$ cat src/rtl/voice_pkg.sv
// Shared types for the polyphonic voice allocator: voice state encoding and sizing constants.
package voice_pkg;
  typedef enum logic [1:0] {
    V_IDLE    = 2'd0,
    V_HELD    = 2'd1,
    V_RELEASE = 2'd2
  } voice_state_t;

  localparam int KEY_IDX_W  = 4;
  localparam int MAX_VOICES = 8;
endpackage

$ cat src/rtl/voice_slot.sv
// One voice slot: IDLE/HELD/RELEASE state machine, release-tail countdown and saturating age.
module voice_slot
  import voice_pkg::*;
#(
  parameter int RELEASE_CYCLES = 1024,
  parameter int AGE_W          = 16
) (
  input  logic                 clk_in,
  input  logic                 rst_in,
  input  logic                 alloc_in,
  input  logic [KEY_IDX_W-1:0] alloc_key_in,
  input  logic                 key_gate_in,
  output voice_state_t         state_out,
  output logic [KEY_IDX_W-1:0] key_out,
  output logic [AGE_W-1:0]     age_out,
  output logic                 trig_out
);
  localparam int REL_W = (RELEASE_CYCLES > 1) ? $clog2(RELEASE_CYCLES) : 1;

  voice_state_t         state_q, state_d;
  logic [KEY_IDX_W-1:0] key_q, key_d;
  logic [AGE_W-1:0]     age_q, age_d;
  logic [REL_W-1:0]     rel_q, rel_d;
  logic                 trig_q, trig_d;

  // Allocation has priority over the gate-drop transition in the same cycle.
  always_comb begin
    state_d = state_q;
    key_d   = key_q;
    age_d   = age_q;
    rel_d   = rel_q;
    trig_d  = 1'b0;
    if (alloc_in) begin
      state_d = V_HELD;
      key_d   = alloc_key_in;
      age_d   = '0;
      rel_d   = '0;
      trig_d  = 1'b1;
    end else begin
      if ((state_q != V_IDLE) && (age_q != '1)) age_d = age_q + 1'b1;
      case (state_q)
        V_HELD: begin
          if (!key_gate_in) begin
            state_d = V_RELEASE;
            rel_d   = REL_W'(RELEASE_CYCLES - 1);
          end
        end
        V_RELEASE: begin
          if (rel_q == '0) state_d = V_IDLE;
          else             rel_d   = rel_q - 1'b1;
        end
        default: ;
      endcase
    end
  end

  always_ff @(posedge clk_in or posedge rst_in) begin
    if (rst_in) begin
      state_q <= V_IDLE;
      key_q   <= '0;
      age_q   <= '0;
      rel_q   <= '0;
      trig_q  <= 1'b0;
    end else begin
      state_q <= state_d;
      key_q   <= key_d;
      age_q   <= age_d;
      rel_q   <= rel_d;
      trig_q  <= trig_d;
    end
  end

  assign state_out = state_q;
  assign key_out   = key_q;
  assign age_out   = age_q;
  assign trig_out  = trig_q;
endmodule

$ cat src/rtl/voice_allocator.sv
// Polyphonic voice allocator: pending-key mask, lowest-key service and voice selection.
// Define VOICE_STEAL_EN to steal the oldest HELD voice instead of dropping when none is free.
module voice_allocator
  import voice_pkg::*;
#(
  parameter int NUM_KEYS       = 12,
  parameter int NUM_VOICES     = 4,
  parameter int RELEASE_CYCLES = 1024,
  parameter int AGE_W          = 16
) (
  input  logic                            clk_in,
  input  logic                            rst_in,
  input  logic [NUM_KEYS-1:0]             gate_in,
  input  logic [NUM_KEYS-1:0]             trigger_in,
  output logic [NUM_VOICES*KEY_IDX_W-1:0] voice_key_out,
  output logic [NUM_VOICES-1:0]           voice_gate_out,
  output logic [NUM_VOICES-1:0]           voice_trig_out,
  output logic [NUM_VOICES-1:0]           voice_active_out,
  output logic                            drop_out
);
  logic [NUM_KEYS-1:0]   pend_q, pend_d;
  logic                  drop_q, drop_d;
  logic [NUM_KEYS-1:0]   pend_all, svc_hot;
  logic                  svc_valid, svc_gate;
  logic [KEY_IDX_W-1:0]  svc_key;
  logic [NUM_VOICES-1:0] alloc_vec, key_gate;
  logic [NUM_VOICES-1:0] hit_sel, idle_sel, rel_sel, held_sel;
  logic                  hit_found, idle_found, rel_found, held_found;
  logic [AGE_W-1:0]      rel_age, held_age;

  voice_state_t          st_v  [NUM_VOICES];
  logic [KEY_IDX_W-1:0]  key_v [NUM_VOICES];
  logic [AGE_W-1:0]      age_v [NUM_VOICES];

  // Lowest set bit of the pending mask is the one key serviced this cycle.
  always_comb begin
    pend_all  = pend_q | trigger_in;
    svc_hot   = pend_all & ~(pend_all - 1'b1);
    svc_valid = |pend_all;
    svc_gate  = |(svc_hot & gate_in);
    pend_d    = pend_all & ~svc_hot;
    svc_key   = '0;
    for (int k = 0; k < NUM_KEYS; k++) begin
      if (svc_hot[k]) svc_key = KEY_IDX_W'(k);
    end
  end

  always_comb begin
    hit_found  = 1'b0;
    idle_found = 1'b0;
    rel_found  = 1'b0;
    held_found = 1'b0;
    hit_sel    = '0;
    idle_sel   = '0;
    rel_sel    = '0;
    held_sel   = '0;
    rel_age    = '0;
    held_age   = '0;
    for (int v = 0; v < NUM_VOICES; v++) begin
      if (!hit_found && (st_v[v] != V_IDLE) && (key_v[v] == svc_key)) begin
        hit_found  = 1'b1;
        hit_sel[v] = 1'b1;
      end
      if (!idle_found && (st_v[v] == V_IDLE)) begin
        idle_found  = 1'b1;
        idle_sel[v] = 1'b1;
      end
      // Strict compare keeps the lowest index on equal ages.
      if ((st_v[v] == V_RELEASE) && (!rel_found || (age_v[v] > rel_age))) begin
        rel_found  = 1'b1;
        rel_age    = age_v[v];
        rel_sel    = '0;
        rel_sel[v] = 1'b1;
      end
      if ((st_v[v] == V_HELD) && (!held_found || (age_v[v] > held_age))) begin
        held_found  = 1'b1;
        held_age    = age_v[v];
        held_sel    = '0;
        held_sel[v] = 1'b1;
      end
    end

    alloc_vec = '0;
    drop_d    = 1'b0;
    if (svc_valid && svc_gate) begin
      if (hit_found)       alloc_vec = hit_sel;
      else if (idle_found) alloc_vec = idle_sel;
      else if (rel_found)  alloc_vec = rel_sel;
      else begin
`ifdef VOICE_STEAL_EN
        alloc_vec = held_sel;
`else
        drop_d    = 1'b1;
`endif
      end
    end
  end

  always_comb begin
    for (int v = 0; v < NUM_VOICES; v++) begin
      key_gate[v] = 1'b0;
      for (int k = 0; k < NUM_KEYS; k++) begin
        if (key_v[v] == KEY_IDX_W'(k)) key_gate[v] = gate_in[k];
      end
    end
  end

  always_ff @(posedge clk_in or posedge rst_in) begin
    if (rst_in) begin
      pend_q <= '0;
      drop_q <= 1'b0;
    end else begin
      pend_q <= pend_d;
      drop_q <= drop_d;
    end
  end

  for (genvar v = 0; v < NUM_VOICES; v++) begin : g_voice
    voice_slot #(
      .RELEASE_CYCLES(RELEASE_CYCLES),
      .AGE_W         (AGE_W)
    ) u_slot (
      .clk_in      (clk_in),
      .rst_in      (rst_in),
      .alloc_in    (alloc_vec[v]),
      .alloc_key_in(svc_key),
      .key_gate_in (key_gate[v]),
      .state_out   (st_v[v]),
      .key_out     (key_v[v]),
      .age_out     (age_v[v]),
      .trig_out    (voice_trig_out[v])
    );

    assign voice_key_out[v*KEY_IDX_W +: KEY_IDX_W] = key_v[v];
    assign voice_gate_out[v]   = (st_v[v] == V_HELD);
    assign voice_active_out[v] = (st_v[v] != V_IDLE);
  end

  assign drop_out = drop_q;
endmodule

$ cat config.mk
export PLATFORM = ihp-sg13g2
export DESIGN_NAME = voice_allocator
export DESIGN_NICKNAME = d
export VERILOG_FILES = /design/src/rtl/voice_pkg.sv /design/src/rtl/voice_slot.sv /design/src/rtl/voice_allocator.sv
export SDC_FILE = /design/constraint.sdc
export NUM_CORES = 1
export LEC_CHECK = 0
export ABC_CLOCK_PERIOD_IN_PS = 4200
export BUFFER_PORTS_ARGS = -buffer_cell sg13g2_buf_2
export CORE_AREA = 20 20 195 198
export CTS_CLUSTER_SIZE = 6
export DETAILED_ROUTE_END_ITERATION = 16
export DIE_AREA = 0 0 215 218
export GPL_TIMING_DRIVEN = 0
export MAX_ROUTING_LAYER = Metal4
export PLACE_DENSITY = 0.83
export SYNTH_ARGS = -nofsm -noshare
export SYNTH_HDL_FRONTEND = slang
export SYNTH_HIERARCHICAL = 1
export SYNTH_SLANG_ARGS = --single-unit
export TNS_END_PERCENT = 1
$ cat constraint.sdc
create_clock -name clk_in -period 4.2 [get_ports clk_in]
set_input_delay 0.21 -clock clk_in [delete_from_list [all_inputs] [get_ports clk_in]]
set_output_delay 0.21 -clock clk_in [all_outputs]
set_load 0.05 [all_outputs]
-- Word level (Yosys, flattened, before mapping)
Index checks and enable logic that the tools add are counted.
- register bits after elaboration: 145
- output and inout bits: 29
- logic and storage cells: 312
- add/sub/neg operators: 9
- magnitude comparators: 3
- equal/unequal tests: 72
- multiplexer cells: 136
- bitwise logic cells: 6
- reduce and logical (&&, ||, !) cells: 64
- operators with widths (cell ; number):
    $mux W16 ; 11
    $mux W10 ; 12
    $pmux W10 S2 ; 4
    $mux W1 ; 76
    $add A16 B1 Y16 const B ; 4
    $eq A4 B3 Y1 const B ; 16
    $eq A4 B4 Y1 const B ; 16
    $ne A16 B16 Y1 const B ; 4
    $mux W4 ; 13
    $gt A16 B16 Y1 ; 3
    $logic_not A10 Y1 ; 4
    $sub A10 B1 Y10 const B ; 4
    $and A12 B12 Y12 ; 3
    $eq A4 B2 Y1 const B ; 8
    $mux W2 ; 14
    $ne A3 B3 Y1 const B ; 8
    $not A12 Y12 ; 2
    $reduce_and A3 Y1 ; 8
    $reduce_or A12 Y1 ; 2
    $logic_and A1 B1 Y1 ; 18
    $eq A4 B1 Y1 const B ; 4
    $eq A4 B4 Y1 ; 4
    $logic_not A4 Y1 ; 4
    $pmux W2 S2 ; 4
    11 further kinds ; 44

-- Longest topological paths before layout
Gate-level depths: netlist (run 1).
- word-level depth: 34
- gate-level depth with buffers: 30
- gate-level depth less buffers: 21

-- Hierarchy
The synthesis (run 1) kept the hierarchy.
- modules (own cells, without submodules) (module ; instances ; cells each ; area each (µm²)):
    voice_slot ; 4 ; 183 ; 3053.6
    voice_allocator ; 1 ; 632 ; 6836.0

-- Worst setup path before layout (run 1)
OpenSTA, ideal clock, no wires.
- path kind: reg-to-reg
- start point: register g_voice[0].u_slot.state_q[0]
- end point: register g_voice[3].u_slot.age_q[0]
- setup time: 0.124 ns
- data arrival time: 3.736 ns
- setup slack: 0.340 ns
- cell stages (with the launch flop): 28
- buffers on the path: 8
- cells stage by stage: dfrbpq_1 > buf_8 > nand2b_2 > buf_4 > a221oi_1 > and3_1 > and4_1 > a221oi_1 > o21ai_1 > buf_4 > mux2_2 > xnor2_1 > nor4_1 > a221oi_1 > a221oi_1 > buf_4 > buf_16 > mux2_1 > xor2_1 > nand4_1 > or3_1 > and3_2 > a221oi_1 > a21o_1 > buf_1 > buf_1 > buf_1 > nor2_1
- cells in the longest elaborated chain, start to end: 19
- elaborated cells on any way between the ends: 56
- RTL lines (item ; RTL line ; text):
    from (decl) ; voice_slot.sv:20 ; voice_state_t state_q, state_d;
    from (signal assigned) ; voice_slot.sv:65 ; state_q <= state_d;
    $eq A2 B2 Y1 ; voice_allocator.sv:69 ; if ((st_v[v] == V_RELEASE) && (!rel_found || (age_v[v] > rel_age))) begin
    $mux W16 or $mux W1 (tied branches) ; voice_allocator.sv:69 ;
    $gt A16 B16 Y1 or $logic_not A1 Y1 (tied branches) ; voice_allocator.sv:69 ;
    $logic_or A1 B1 Y1 ; voice_allocator.sv:69 ;
    $logic_and A1 B1 Y1 ; voice_allocator.sv:69 ;
    $mux W16 or $mux W1 (tied branches) ; voice_allocator.sv:69 ;
    $gt A16 B16 Y1 or $logic_not A1 Y1 (tied branches) ; voice_allocator.sv:69 ;
    $logic_or A1 B1 Y1 ; voice_allocator.sv:69 ;
    [4 not listed] ; -- ;
    $logic_and A1 B1 Y1 ; voice_allocator.sv:69 ;
    $mux W4 or $mux W1 (tied branches) ; voice_allocator.sv:69 ;
    $mux W4 ; voice_allocator.sv:88 ; else if (rel_found) alloc_vec = rel_sel;
    $mux W4 ; voice_allocator.sv:87 ; else if (idle_found) alloc_vec = idle_sel;
    $mux W4 (*) ; voice_allocator.sv:86 ; if (hit_found) alloc_vec = hit_sel;
    $mux W4 (*) ; voice_allocator.sv:85 ; if (svc_valid && svc_gate) begin
    named net alloc_vec[3] ; voice_allocator.sv:26 ; logic [NUM_VOICES-1:0] alloc_vec, key_gate;
    $mux W16 or $reduce_bool A2 Y1 (tied branches) ; -- ;
    to (signal assigned) ; voice_slot.sv:67 ; age_q <= age_d;
    to (decl) ; voice_slot.sv:22 ; logic [AGE_W-1:0] age_q, age_d;
Mark *: on every way through the listed nets, which the timed path passes. The rest lies on a longest branch.
A chain may end at the register's enable or synchronous reset.

-- Worst setup path after layout (run 1)
- start point: register g_voice[1].u_slot.age_q[13]
- end point: register g_voice[1].u_slot.rel_q[7]
- cells in the longest elaborated chain, start to end: 18
- elaborated cells on any way between the ends: 28
- RTL lines (item ; RTL line ; text):
    from (decl) ; voice_slot.sv:22 ;
    from (signal assigned) ; voice_slot.sv:67 ;
    $gt A16 B16 Y1 ; voice_allocator.sv:69 ;
    $logic_or A1 B1 Y1 ; voice_allocator.sv:69 ;
    $logic_and A1 B1 Y1 ; voice_allocator.sv:69 ;
    $mux W16 or $mux W1 (tied branches) ; voice_allocator.sv:69 ;
    $gt A16 B16 Y1 or $logic_not A1 Y1 (tied branches) ; voice_allocator.sv:69 ;
    $logic_or A1 B1 Y1 ; voice_allocator.sv:69 ;
    $logic_and A1 B1 Y1 ; voice_allocator.sv:69 ;
    $mux W16 or $mux W1 (tied branches) ; voice_allocator.sv:69 ;
    [3 not listed] ; -- ;
    $mux W4 or $mux W1 (tied branches) ; voice_allocator.sv:69 ;
    $mux W4 (*) ; voice_allocator.sv:88 ;
    $mux W4 (*) ; voice_allocator.sv:87 ;
    $mux W4 (*) ; voice_allocator.sv:86 ;
    $mux W4 (*) ; voice_allocator.sv:85 ;
    named net alloc_vec[1] ; voice_allocator.sv:26 ;
    $ne A3 B3 Y1 (no line) or $reduce_bool A3 Y1 (tied branches) ; -- ;
    $reduce_and A3 Y1 (no line) ; -- ;
    to (signal assigned) ; voice_slot.sv:68 ; rel_q <= rel_d;
    to (decl) ; voice_slot.sv:23 ; logic [REL_W-1:0] rel_q, rel_d;
Marks and branches as above.

==> summary.txt, run 1 <==
Status
  • Status: finished with violations
  • Failing checks: fanout limit, setup timing

Clocking
  • H-tree levels: 5
  • Max clock buf depth: 3
  • CTS root buffer: buf_8
  • TritonCTS buffer count: between 40 and 50
  • Hold Buf Count CTS: 0
  • Clock tree from TritonCTS: done
  • Worst-Skew Late Latency: about 0.37 ns
  • Clock slew at reported path FFs: 0.03 ns
  • CTS sink count: roughly 140

Timing
  • Tmin final: ~4.6 ns
  • Final Hold Vio Count: 0
  • Slew @ Worst Pin: 0.356 ns
  • Max Fclk: around 220 MHz
  • Slew Viols, Final: 0
  • Relative slew slack: between 80% and 90%
  • Final period util: 110%
  • Final setup vio count: ~130
  • Worst setup margin: -0.409 ns
  • Pins over their fanout limit: 1
  • Setup TNS Final: -30.25 ns
  • RSZ-0062 raised after global routing: yes
  • Clk_skew: between 0.007 and 0.008 ns

Floorplan
  • I/O pins: 55
  • # rows: between 40 and 50
  • Die outline height: ~220 microns
  • DIE AREA: roughly 47000 sq um
  • Initial core utilization: 62.7%
  • TAP cells: 0
  • Core area: roughly 30000 sq um
  • Die X-Extent: approximately 220 microns

Global routing
  • Vias in the first global route: ~11000
  • First-pass GRT wire length: around 72000 microns
  • Total GRT Usage: 17.6%
  • Largest net degree at the start of global routing: 17
  • Initial antenna violation count: 0
  • Grt ovf: 0

Critical path
  • Critical Path Sink Type: flop
  • Setup CP Type: reg2reg
  • Crit-path max FO: 8
  • CP dominant cell by count: o21ai_1
  • CP max stage delay: approximately 0.21 ns
  • Req. time, crit path: 4.44 ns
  • CP arrival: approximately 4.9 ns
  • CP Launch Type: flop
  • Slowest stage cell, crit path: a221oi_1

Logic synthesis
  • Yosys warns: 7
  • Register area share after synthesis: 37.0%
  • Syn_area_per_cell: ~14 sq um
  • Post-synth top area cell: dfrbpq_1
  • Most common cell in the synthesized netlist: dfrbpq_1
  • Top_reg_cell synth: dfrbpq_1
  • Distinct cells, synth: 36
  • Synth area leaders: dfrbpq_1, o21ai_1, mux2_1, nor2_1, nand2_1
  • Synth Net Count: 1390
  • Post-Synthesis Cells: around 1400
  • Flops & latches, synth: 144
  • Synthesized cell area: between 15000 and 20000 sq um
  • Synth top area share: a little under two fifths
  • Most frequent cells after synthesis: dfrbpq_1, nor2_1, o21ai_1

Layout
  • Antenna Cells: 0
  • Fin util: between 70 and 80%
  • # fillers: approximately 1200
  • Final instance area: between 20000 and 25000 sq um
  • Area growth syn-to-layout: 23.2%
  • Fin nets: ~1600
  • Fraction of layout cells with a size suffix above 1: between 10% and 20%

Detailed routing
  • Metal3 wire len: 18600 microns
  • Routed length per instance: around 28 microns
  • 1st-iter DRT viols: around 900
  • Post-route DRC: 0
  • Total number of vias: around 11000
  • Vias per inst: 6.97
  • WL Metal4: approximately 4300 microns
  • Post-route ant nets: 0
  • Metal2 wire length: around 23000 microns
  • 1st-pass router iterations: 5
  • Routed WL: 46100 microns

Job
  • Max_cap viols: 0

Place
  • Post-placement cell area: ~20000 sq um
  • Detail Placement HPWL: between 30000 and 40000 microns
  • Placer Congestion: a little under 0.6
  • PortBufs: 54

Hold path
  • HP Class: in2reg

Pwr
  • Worst vdd ir: about 13000 uV
  • PwrDens: just under 400 nW/um^2
  • Static Leak: between 600 and 700 nW
[timing repair]
action,4_1_cts,5_1_grt
setup buffers,36,32
pin swaps,43,43
resized for setup,142,63
setup endpoints to repair,132,132
[routing by layer]
layer / share of wire (%) / vias to the layer above / track usage, %
Metal1: - / 5406 / -
Metal2: 50 / 5263 / 33.4
Metal3: 40 / 697 / 18.6
Metal4: 9.3 / 0 / 0.623
Metal5: 0 / - / -
[placed cells by master, fill, tap and decap left out, types with 36 or more instances in the layout]
master and n:
nor2_1 111, a21oi_1 89, and2_1 47, inv_1 102, o21ai_1 129, nor2b_1 46
buf_1 128, mux2_1 54, nand3_1 55, buf_2 74, nand2b_1 45, nand2_1 120
a221oi_1 36, xnor2_1 41, buf_8 66, dfrbpq_1 137
[layout make-up]
type / instances / area (sq um) / area share (%)
flip-flops and latches: 144 / 7070 / 30.1
plain buffers: 60 / 933 / 3.97
clock inverters: 16 / 87.1 / 0.371
multi-input cells: 1070 / 11100 / 47.4
inverters: 89 / 494 / 2.10
repair buffers: 202 / 2270 / 9.67
clock buffers: 49 / 1500 / 6.41
[metrics by stage]
stage | cells | power, mW | hold WS, ns | setup WS, ns
after floorplan | 1364 | 5.33 | 0.277 | 0.340
after global placement | 1418 | 5.98 | 0.289 | -0.483
after detailed placement | 1500 | 6.24 | 0.282 | -1.55
after CTS | 1601 | 8.71 | 0.000496 | -0.161
after global routing | 1630 | 9.51 | 0.0134 | -0.627
final | 1630 | 9.05 | 0.0314 | -0.409
[where the power goes]
group	switching [mW]	internal [mW]	total [mW]
Clock	0.527	1.14	1.67
Combinational	2.30	2.23	4.54
Sequential	0.336	2.51	2.85
[sequential cells by signal (all words and copies together) (netlist names)]
register and cells:
g_voice.u_slot/state_out 8, g_voice.u_slot/key_out 16, pend_q 11, g_voice.u_slot/rel_q 40
drop_out 1, g_voice.u_slot/trig_out 4, g_voice.u_slot/age_out 64
[cell families (layout without fill, tap and decap cells)]
group	after synthesis	count (layout)	share of synthesized area, %
simple gates	636	636	30.1
buf+inv	150	416	5.68
flops	144	144	37.0
compound gates	302	302	16.0
mux	56	56	5.35
xor+xnor	76	76	5.79
[worst max-delay path: cells and delay by family (launching register included)]
kind | cells | cell delay [ns]
buffers and inverters | 14 | 1.55
AO/OA/AOI/OAI | 11 | 1.30
XOR/XNOR | 2 | 0.24
flip-flops | 1 | 0.20
multiplexers | 2 | 0.35
AND/OR/NAND/NOR | 6 | 0.86
[worst paths after layout]
check                                                               start                                        end  slack, ns  depth (start not counted)
worst max-delay path            g_voice[1].u_slot/age_out[13]$_DFFE_PP0P_     g_voice[1].u_slot/rel_q[7]$_DFFE_PP0P_      -0.41                         35
worst min-delay path                                        trigger_in[0]                        pend_q[1]$_DFF_PP0_       0.03                          2
worst max register to register  g_voice[1].u_slot/age_out[13]$_DFFE_PP0P_     g_voice[1].u_slot/rel_q[7]$_DFFE_PP0P_      -0.41                         35
worst min register to register  g_voice[3].u_slot/age_out[13]$_DFFE_PP0P_  g_voice[3].u_slot/age_out[13]$_DFFE_PP0P_       0.30                          2
max in group asynchronous                                          rst_in   g_voice[2].u_slot/age_out[3]$_DFFE_PP0P_       3.24                          5
min in group asynchronous                                          rst_in     g_voice[3].u_slot/rel_q[7]$_DFFE_PP0P_       0.25                          3
Note: power is estimated with default switching activity, not from simulation.
==> run 2, diff against run 1 <==
Settings changed: REMOVE_ABC_BUFFERS set to 1.
==> run 2 against run 1 <==
- the flow still finishes with violations (fanout limit, setup timing)
- routed wire length shrank 8.0%
- global-route usage shrank 1.3 points
- non-clock buffer count shrank 42
- die area is the same
- register-to-register slack gained 0.07 ns
- clock skew grew 0.00090 ns
- critical endpoint is now g_voice[1].u_slot/rel_q[4]$_DFFE_PP0P_
- combinational power shrank 12%
- critical path depth grew 1
- hold slack lost 0.0057 ns
==> summary.txt, run 2 (same netlist as run 1, synthesis figures left out) <==
Status
  • Status: finished with violations (unchanged)
  • Failing checks: fanout limit, setup timing (unchanged)

Detailed routing
  • Post-route ant nets: 0 (unchanged)
  • Metal2 wire length: 21100 microns (was 23200 microns)
  • Routed length per instance: 26.7 microns (was 28.3 microns)
  • Routed WL: 42400 microns (was 46100 microns)
  • Post-route DRC: 0 (unchanged)
  • Total number of vias: 10975 (was 11366)
  • 1st-iter DRT viols: 937 (was 897)
  • Metal3 wire len: 17800 microns (was 18600 microns)
  • 1st-pass router iterations: 5 (unchanged)
  • Vias per inst: 6.91 (was 6.97)
  • WL Metal4: 3470 microns (was 4270 microns)

Floorplan
  • Die outline height: 218 microns (unchanged)
  • Die X-Extent: 215 microns (unchanged)
  • Initial core utilization: 62.7% (unchanged)
  • TAP cells: 0 (unchanged)
  • # rows: 46 (unchanged)
  • DIE AREA: 46900 sq um (unchanged)
  • I/O pins: 55 (unchanged)
  • Core area: 30400 sq um (unchanged)

Global routing
  • Vias in the first global route: 10347 (was 10672)
  • Grt ovf: 0 (unchanged)
  • Largest net degree at the start of global routing: 17 (unchanged)
  • Total GRT Usage: 16.3% (was 17.6%)
  • Initial antenna violation count: 0 (unchanged)
  • First-pass GRT wire length: 66700 microns (was 71500 microns)

Layout
  • Fin util: 74.6% (was 77.2%)
  • Antenna Cells: 0 (unchanged)
  • Fin nets: 1600 (was 1642)
  • # fillers: 1288 (was 1179)
  • Final Instance Count excl. Fillers: 1588 (was 1630)
  • Area growth syn-to-layout: 19.0% (was 23.2%)
  • Fraction of layout cells with a size suffix above 1: 14.2% (was 15.0%)
  • Highest-count cells in the layout ignoring fill and taps: dfrbpq_1, o21ai_1, nand2_1, nor2_1, buf_1 (was dfrbpq_1, o21ai_1, buf_1, nand2_1, nor2_1)
  • Commonest non-fill, non-tap cell in the layout: dfrbpq_1 (unchanged)
  • Max reg flops: 64 (unchanged)

Critical path
  • Critical Path Sink Type: flop (unchanged)
  • CP max stage delay: 0.25 ns (was 0.21 ns)
  • Slowest stage cell, crit path: a221oi_1 (unchanged)
  • Setup CP Type: reg2reg (unchanged)
  • CP arrival: 4.80 ns (was 4.85 ns)
  • CP Launch Type: flop (unchanged)
  • Req. time, crit path: 4.45 ns (was 4.44 ns)
  • Crit-path max FO: 8 (unchanged)

Clocking
  • CTS sink count: 144 (unchanged)
  • TritonCTS buffer count: 49 (unchanged)
  • Clock slew at reported path FFs: 0.03 ns (about the same)
  • Hold Buf Count CTS: 0 (unchanged)
  • H-tree levels: 5 (unchanged)
  • CTS root buffer: buf_8 (unchanged)
  • Clock tree from TritonCTS: done (unchanged)
  • Worst-Skew Late Latency: 0.38 ns (was 0.37 ns)
  • Max clock buf depth: 3 (unchanged)

Timing
  • RSZ-0062 raised after global routing: yes (unchanged)
  • Worst setup margin: -0.343 ns (was -0.409 ns)
  • Slew Viols, Final: 0 (unchanged)
  • Tmin final: 4.54 ns (was 4.61 ns)
  • Final Hold Vio Count: 0 (unchanged)
  • Max Fclk: 220 MHz (was 217 MHz)
  • Relative slew slack: 85.4% (was 85.8%)
  • Clk_skew: 0.00842 ns (was 0.00752 ns)
  • Final setup vio count: 77 (was 126)
  • Final period util: 108% (was 110%)
  • Pins over their fanout limit: 1 (unchanged)
  • Slew @ Worst Pin: 0.365 ns (was 0.356 ns)

Pwr
  • Static Leak: 659 nW (was 643 nW)
  • Worst vdd ir: 6830 uV (was 13200 uV)
  • PwrDens: 374 nW/um^2 (was 386 nW/um^2)

Place
  • Detail Placement HPWL: 30000 microns (was 30800 microns)
  • Placer Congestion: 0.591 (was 0.585)
  • PortBufs: 54 (unchanged)
  • Placed Cells: 1473 (was 1500)

Hold path
  • HP Class: in2reg (unchanged)

Job
  • Max_cap viols: 0 (unchanged)
run 2: area by class of cell:
type                    instances  area [sq um]  area share [%]
multi-input cells            1070         11100            49.2
flip-flops and latches        144          7060            31.1
repair buffers                220          2380            10.5
clock buffers                  49          1500            6.64
inverters                      89           495            2.19
clock inverters                16          87.1           0.384
run 2: worst max-delay path, delay by kind of cell (launching register included):
family                 cells  cell delay [ns]
buffers and inverters     16             1.74
AO/OA/AOI/OAI             10             1.25
AND/OR/NAND/NOR            7             0.79
multiplexers               2             0.28
flip-flops                 1             0.21
XOR/XNOR                   1             0.17
run 2: final timing paths:
path	slack, ns	from	cells past startpoint	end
worst max-delay path	-0.34	g_voice[0].u_slot/state_out[0]$_DFFE_PP0P_	36	g_voice[1].u_slot/rel_q[4]$_DFFE_PP0P_
worst min-delay path	0.03	trigger_in[0]	2	pend_q[1]$_DFF_PP0_
worst max register to register	-0.34	g_voice[0].u_slot/state_out[0]$_DFFE_PP0P_	36	g_voice[1].u_slot/rel_q[4]$_DFFE_PP0P_
worst min register to register	0.30	g_voice[1].u_slot/rel_q[7]$_DFFE_PP0P_	2	g_voice[1].u_slot/rel_q[7]$_DFFE_PP0P_
max in group asynchronous	3.26	rst_in	6	g_voice[2].u_slot/age_out[13]$_DFFE_PP0P_
min in group asynchronous	0.24	rst_in	3	pend_q[9]$_DFF_PP0_
run 2: power breakdown:
part	switching [mW]	total, mW	internal (mW)
Combinational	2.15	3.99	1.84
Clock	0.521	1.66	1.14
Sequential	0.315	2.83	2.51
Total	2.98	8.47	5.49
run 2: what timing repair did:
action                     4_1_cts  5_1_grt
pin swaps                       30       43
setup buffers                   49        6
gates resized for setup         78       89
setup endpoints to repair      132      132
run 2: layer usage:
metal   vias up  track usage [%]  part of all wire, %
Metal1     5321                -                    -
Metal2     5034             30.1                   50
Metal3      620             17.9                   42
Metal4        0            0.596                  8.2
Metal5        -                -                    0
run 2: metrics by stage:
step	TNS [ns]	total power, mW	setup slack [ns]	hold WS, ns	cell area, sq um
after floorplan	-244.57	5.15	-2.20	0.277	18500
after global placement	-482.97	5.79	-4.20	0.292	18900
after detailed placement	-157.93	6.01	-1.70	0.291	19800
after CTS	-0.367	8.08	-0.0560	0.00592	22100
after global routing	-42.86	8.91	-0.624	0.000763	22700
final	-12.06	8.47	-0.343	0.0257	22700
==> run 3, diff against run 2 <==
Settings changed: ABC_CLOCK_PERIOD_IN_PS 4200 to 5700, BUFFER_PORTS_ARGS -buffer_cell sg13g2_buf_2 to not set, CORE_AREA 20 20 195 198 to 20 20 188 191, DIE_AREA 0 0 215 218 to 0 0 208 211, DONT_BUFFER_PORTS set to 1, PLACE_DENSITY 0.83 to 0.87, RECOVER_POWER set to 100.
Clock period 4.2 ns to 5.7 ns, I/O delays scaled along.
==> run 3 against run 2 <==
- the run ends with fanout limit unresolved
- combinational power fell by 42%
- critical path depth fell by 3
- maximum frequency fell by 15%
- clock skew fell by 0.0019 ns
- power fell by 33%
- cell count fell by 6.1%
- register-to-register slack improved by 0.72 ns
- count of clock-buffer cells in the layout did not move
- setup slack improved by 0.72 ns
- sequential share of layout area rose by 2.5 points
- non-clock buffer count fell by 97
- flip-flop and latch count did not move
- critical endpoint is now g_voice[1].u_slot/rel_q[7]$_DFFE_PP0P_
- largest cell class unchanged
==> summary.txt, run 3 (same netlist as run 1, synthesis figures left out) <==
Place
  • Detail Placement HPWL: 29500 microns (was 30000 microns)
  • Post-Place Setup Slack: -0.170 ns (was -1.70 ns)
  • Placer Congestion: 0.574 (was 0.591)
  • PortBufs: 0 (was 54)

Critical path
  • CP Launch Type: flop (unchanged)
  • Setup CP Type: reg2reg (unchanged)
  • Slowest stage cell, crit path: mux2_1 (was a221oi_1)
  • CP max stage delay: 0.22 ns (was 0.25 ns)
  • CP arrival: 5.57 ns (was 4.80 ns)
  • Req. time, crit path: 5.94 ns (was 4.45 ns)
  • Critical Path Sink Type: flop (unchanged)
  • Crit-path max FO: 8 (unchanged)

Clocking
  • CTS sink count: 144 (unchanged)
  • Clock slew at reported path FFs: 0.03 ns (about the same)
  • Max clock buf depth: 3 (unchanged)
  • TritonCTS buffer count: 49 (unchanged)
  • Clock tree from TritonCTS: done (unchanged)
  • CTS root buffer: buf_8 (unchanged)
  • H-tree levels: 5 (unchanged)
  • Worst-Skew Late Latency: 0.37 ns (was 0.38 ns)

Layout
  • Antenna Cells: 0 (unchanged)
  • FF/Latch Area: 7050 sq um (was 7060 sq um)
  • Fraction of layout cells with a size suffix above 1: 4.83% (was 14.2%)
  • Max reg flops: 64 (unchanged)
  • Multi-input logic area: 10900 sq um (was 11100 sq um)
  • # fillers: 1209 (was 1288)
  • Fin nets: 1503 (was 1600)
  • Area growth syn-to-layout: 10.0% (was 19.0%)
  • Commonest non-fill, non-tap cell in the layout: dfrbpq_1 (unchanged)
  • Highest-count cells in the layout ignoring fill and taps: dfrbpq_1, nor2_1, o21ai_1, nand2_1, buf_1 (was dfrbpq_1, o21ai_1, nand2_1, nor2_1, buf_1)

Timing
  • Setup TNS Final: 0 ns (was -12.06 ns)
  • Clk_skew: 0.00649 ns (was 0.00842 ns)
  • Final Hold Vio Count: 0 (unchanged)
  • Final setup vio count: 0 (was 77)
  • Worst setup margin: 0.373 ns (was -0.343 ns)
  • Relative slew slack: 81.3% (was 85.4%)
  • Tmin final: 5.33 ns (was 4.54 ns)
  • Pins over their fanout limit: 1 (unchanged)
  • Slew @ Worst Pin: 0.470 ns (was 0.365 ns)
  • Max Fclk: 188 MHz (was 220 MHz)
  • Slew Viols, Final: 0 (unchanged)
  • Final period util: 93.5% (was 108%)

Pwr
  • Static Leak: 565 nW (was 659 nW)
  • Worst vdd ir: 9670 uV (was 6830 uV)
  • PwrDens: 272 nW/um^2 (was 374 nW/um^2)

Detailed routing
  • Routed WL: 39800 microns (was 42400 microns)
  • Post-route ant nets: 0 (unchanged)
  • Vias per inst: 7.01 (was 6.91)
  • Routed length per instance: 26.7 microns (about the same)
  • Post-route DRC: 0 (unchanged)
  • 1st-pass router iterations: 5 (unchanged)
  • Total number of vias: 10450 (was 10975)
  • 1st-iter DRT viols: 780 (was 937)

Floorplan
  • # rows: 44 (was 46)
  • Die X-Extent: 208 microns (was 215 microns)
  • DIE AREA: 43900 sq um (was 46900 sq um)
  • TAP cells: 0 (unchanged)
  • I/O pins: 55 (unchanged)
  • Initial core utilization: 68.4% (was 62.7%)
  • Core area: 27900 sq um (was 30400 sq um)
  • Die outline height: 211 microns (was 218 microns)

Global routing
  • Largest net degree at the start of global routing: 17 (unchanged)
  • Total GRT Usage: 16.6% (was 16.3%)
  • First-pass GRT wire length: 63100 microns (was 66700 microns)
  • Initial antenna violation count: 0 (unchanged)
  • Vias in the first global route: 9829 (was 10347)
  • Grt ovf: 0 (unchanged)

Status
  • Failing checks: fanout limit (was fanout limit, setup timing)
  • Status: finished with violations (unchanged)

Job
  • Max_cap viols: 0 (unchanged)

Hold path
  • HP Class: in2reg (unchanged)
[run 3: changes by cell type in the layout (fill, tap and decap cells not counted), sizes merged]
cell         previous run  this run
buf                   269       171
dlygate4sd3             0         1
[run 3: per-layer routing]
metal	track usage, %	wire length (microns)	part of all wire, %	vias to the layer above
Metal3	17.9	16700	42	492
Metal2	30.8	19900	50	4848
Metal1	-	-	-	5110
Metal5	-	0	0	-
Metal4	0.748	3250	8.2	0
[run 3: final cells by class]
type | instances | share of cell area (%)
multi-input combinational | 1070 | 52.1
clock inverter | 16 | 0.415
timing repair buffer | 123 | 4.39
sequential | 144 | 33.6
clock buffer | 49 | 7.17
inverter | 89 | 2.31
[run 3: critical path, delay by kind of cell, from the launching register on]
kind                      cells  cell delay (ns)
AOI/OAI and AO/OA            10             1.34
xor gates and xnor gates      1             0.09
buffers and inverters        12             2.02
DFF                           1             0.20
muxes                         2             0.41
and+or+nand+nor               8             1.13
[run 3: final timing paths]
check                           slack [ns]  cells past startpoint                                  startpoint                                endpoint
worst min register to register        0.30                      2      g_voice[2].u_slot/rel_q[7]$_DFFE_PP0P_  g_voice[2].u_slot/rel_q[7]$_DFFE_PP0P_
worst max-delay path                  0.37                     33  g_voice[0].u_slot/state_out[1]$_DFFE_PP0P_  g_voice[1].u_slot/rel_q[7]$_DFFE_PP0P_
max in group asynchronous             4.70                      4                                      rst_in  g_voice[1].u_slot/rel_q[1]$_DFFE_PP0P_
worst min-delay path                  0.05                      2                               trigger_in[4]                     pend_q[4]$_DFF_PP0_
min in group asynchronous             0.20                      2                                      rst_in  g_voice[3].u_slot/rel_q[9]$_DFFE_PP0P_
worst max register to register        0.37                     33  g_voice[0].u_slot/state_out[1]$_DFFE_PP0P_  g_voice[1].u_slot/rel_q[7]$_DFFE_PP0P_
[run 3: what timing repair did]
item	CTS	global route
hold endpoints to repair	1	0
resized for setup	2	7
hold buffers	1	0
setup endpoints to repair	25	52
pin swaps	1	4
setup buffers	3	6
[run 3: per-stage QoR]
step / hold WS, ns / std cells / instance area [sq um] / util [%] / total power, mW
floorplan: 0.277 / 1303 / 18500 / - / 3.79
global placement: 0.289 / 1303 / 18500 / 66.2 / 4.22
detailed placement: 0.292 / 1416 / 19300 / 69.2 / 4.37
CTS: 0.0206 / 1485 / 20900 / 75.0 / 5.63
global route: 0.0195 / 1491 / 21000 / 75.2 / 6.01
finish: 0.0477 / 1491 / 21000 / 75.2 / 5.69
[run 3: power breakdown]
part,switching (mW),internal [mW],total (mW)
Combinational,1.36,0.976,2.33
Sequential,0.303,1.85,2.15
Clock,0.372,0.840,1.21
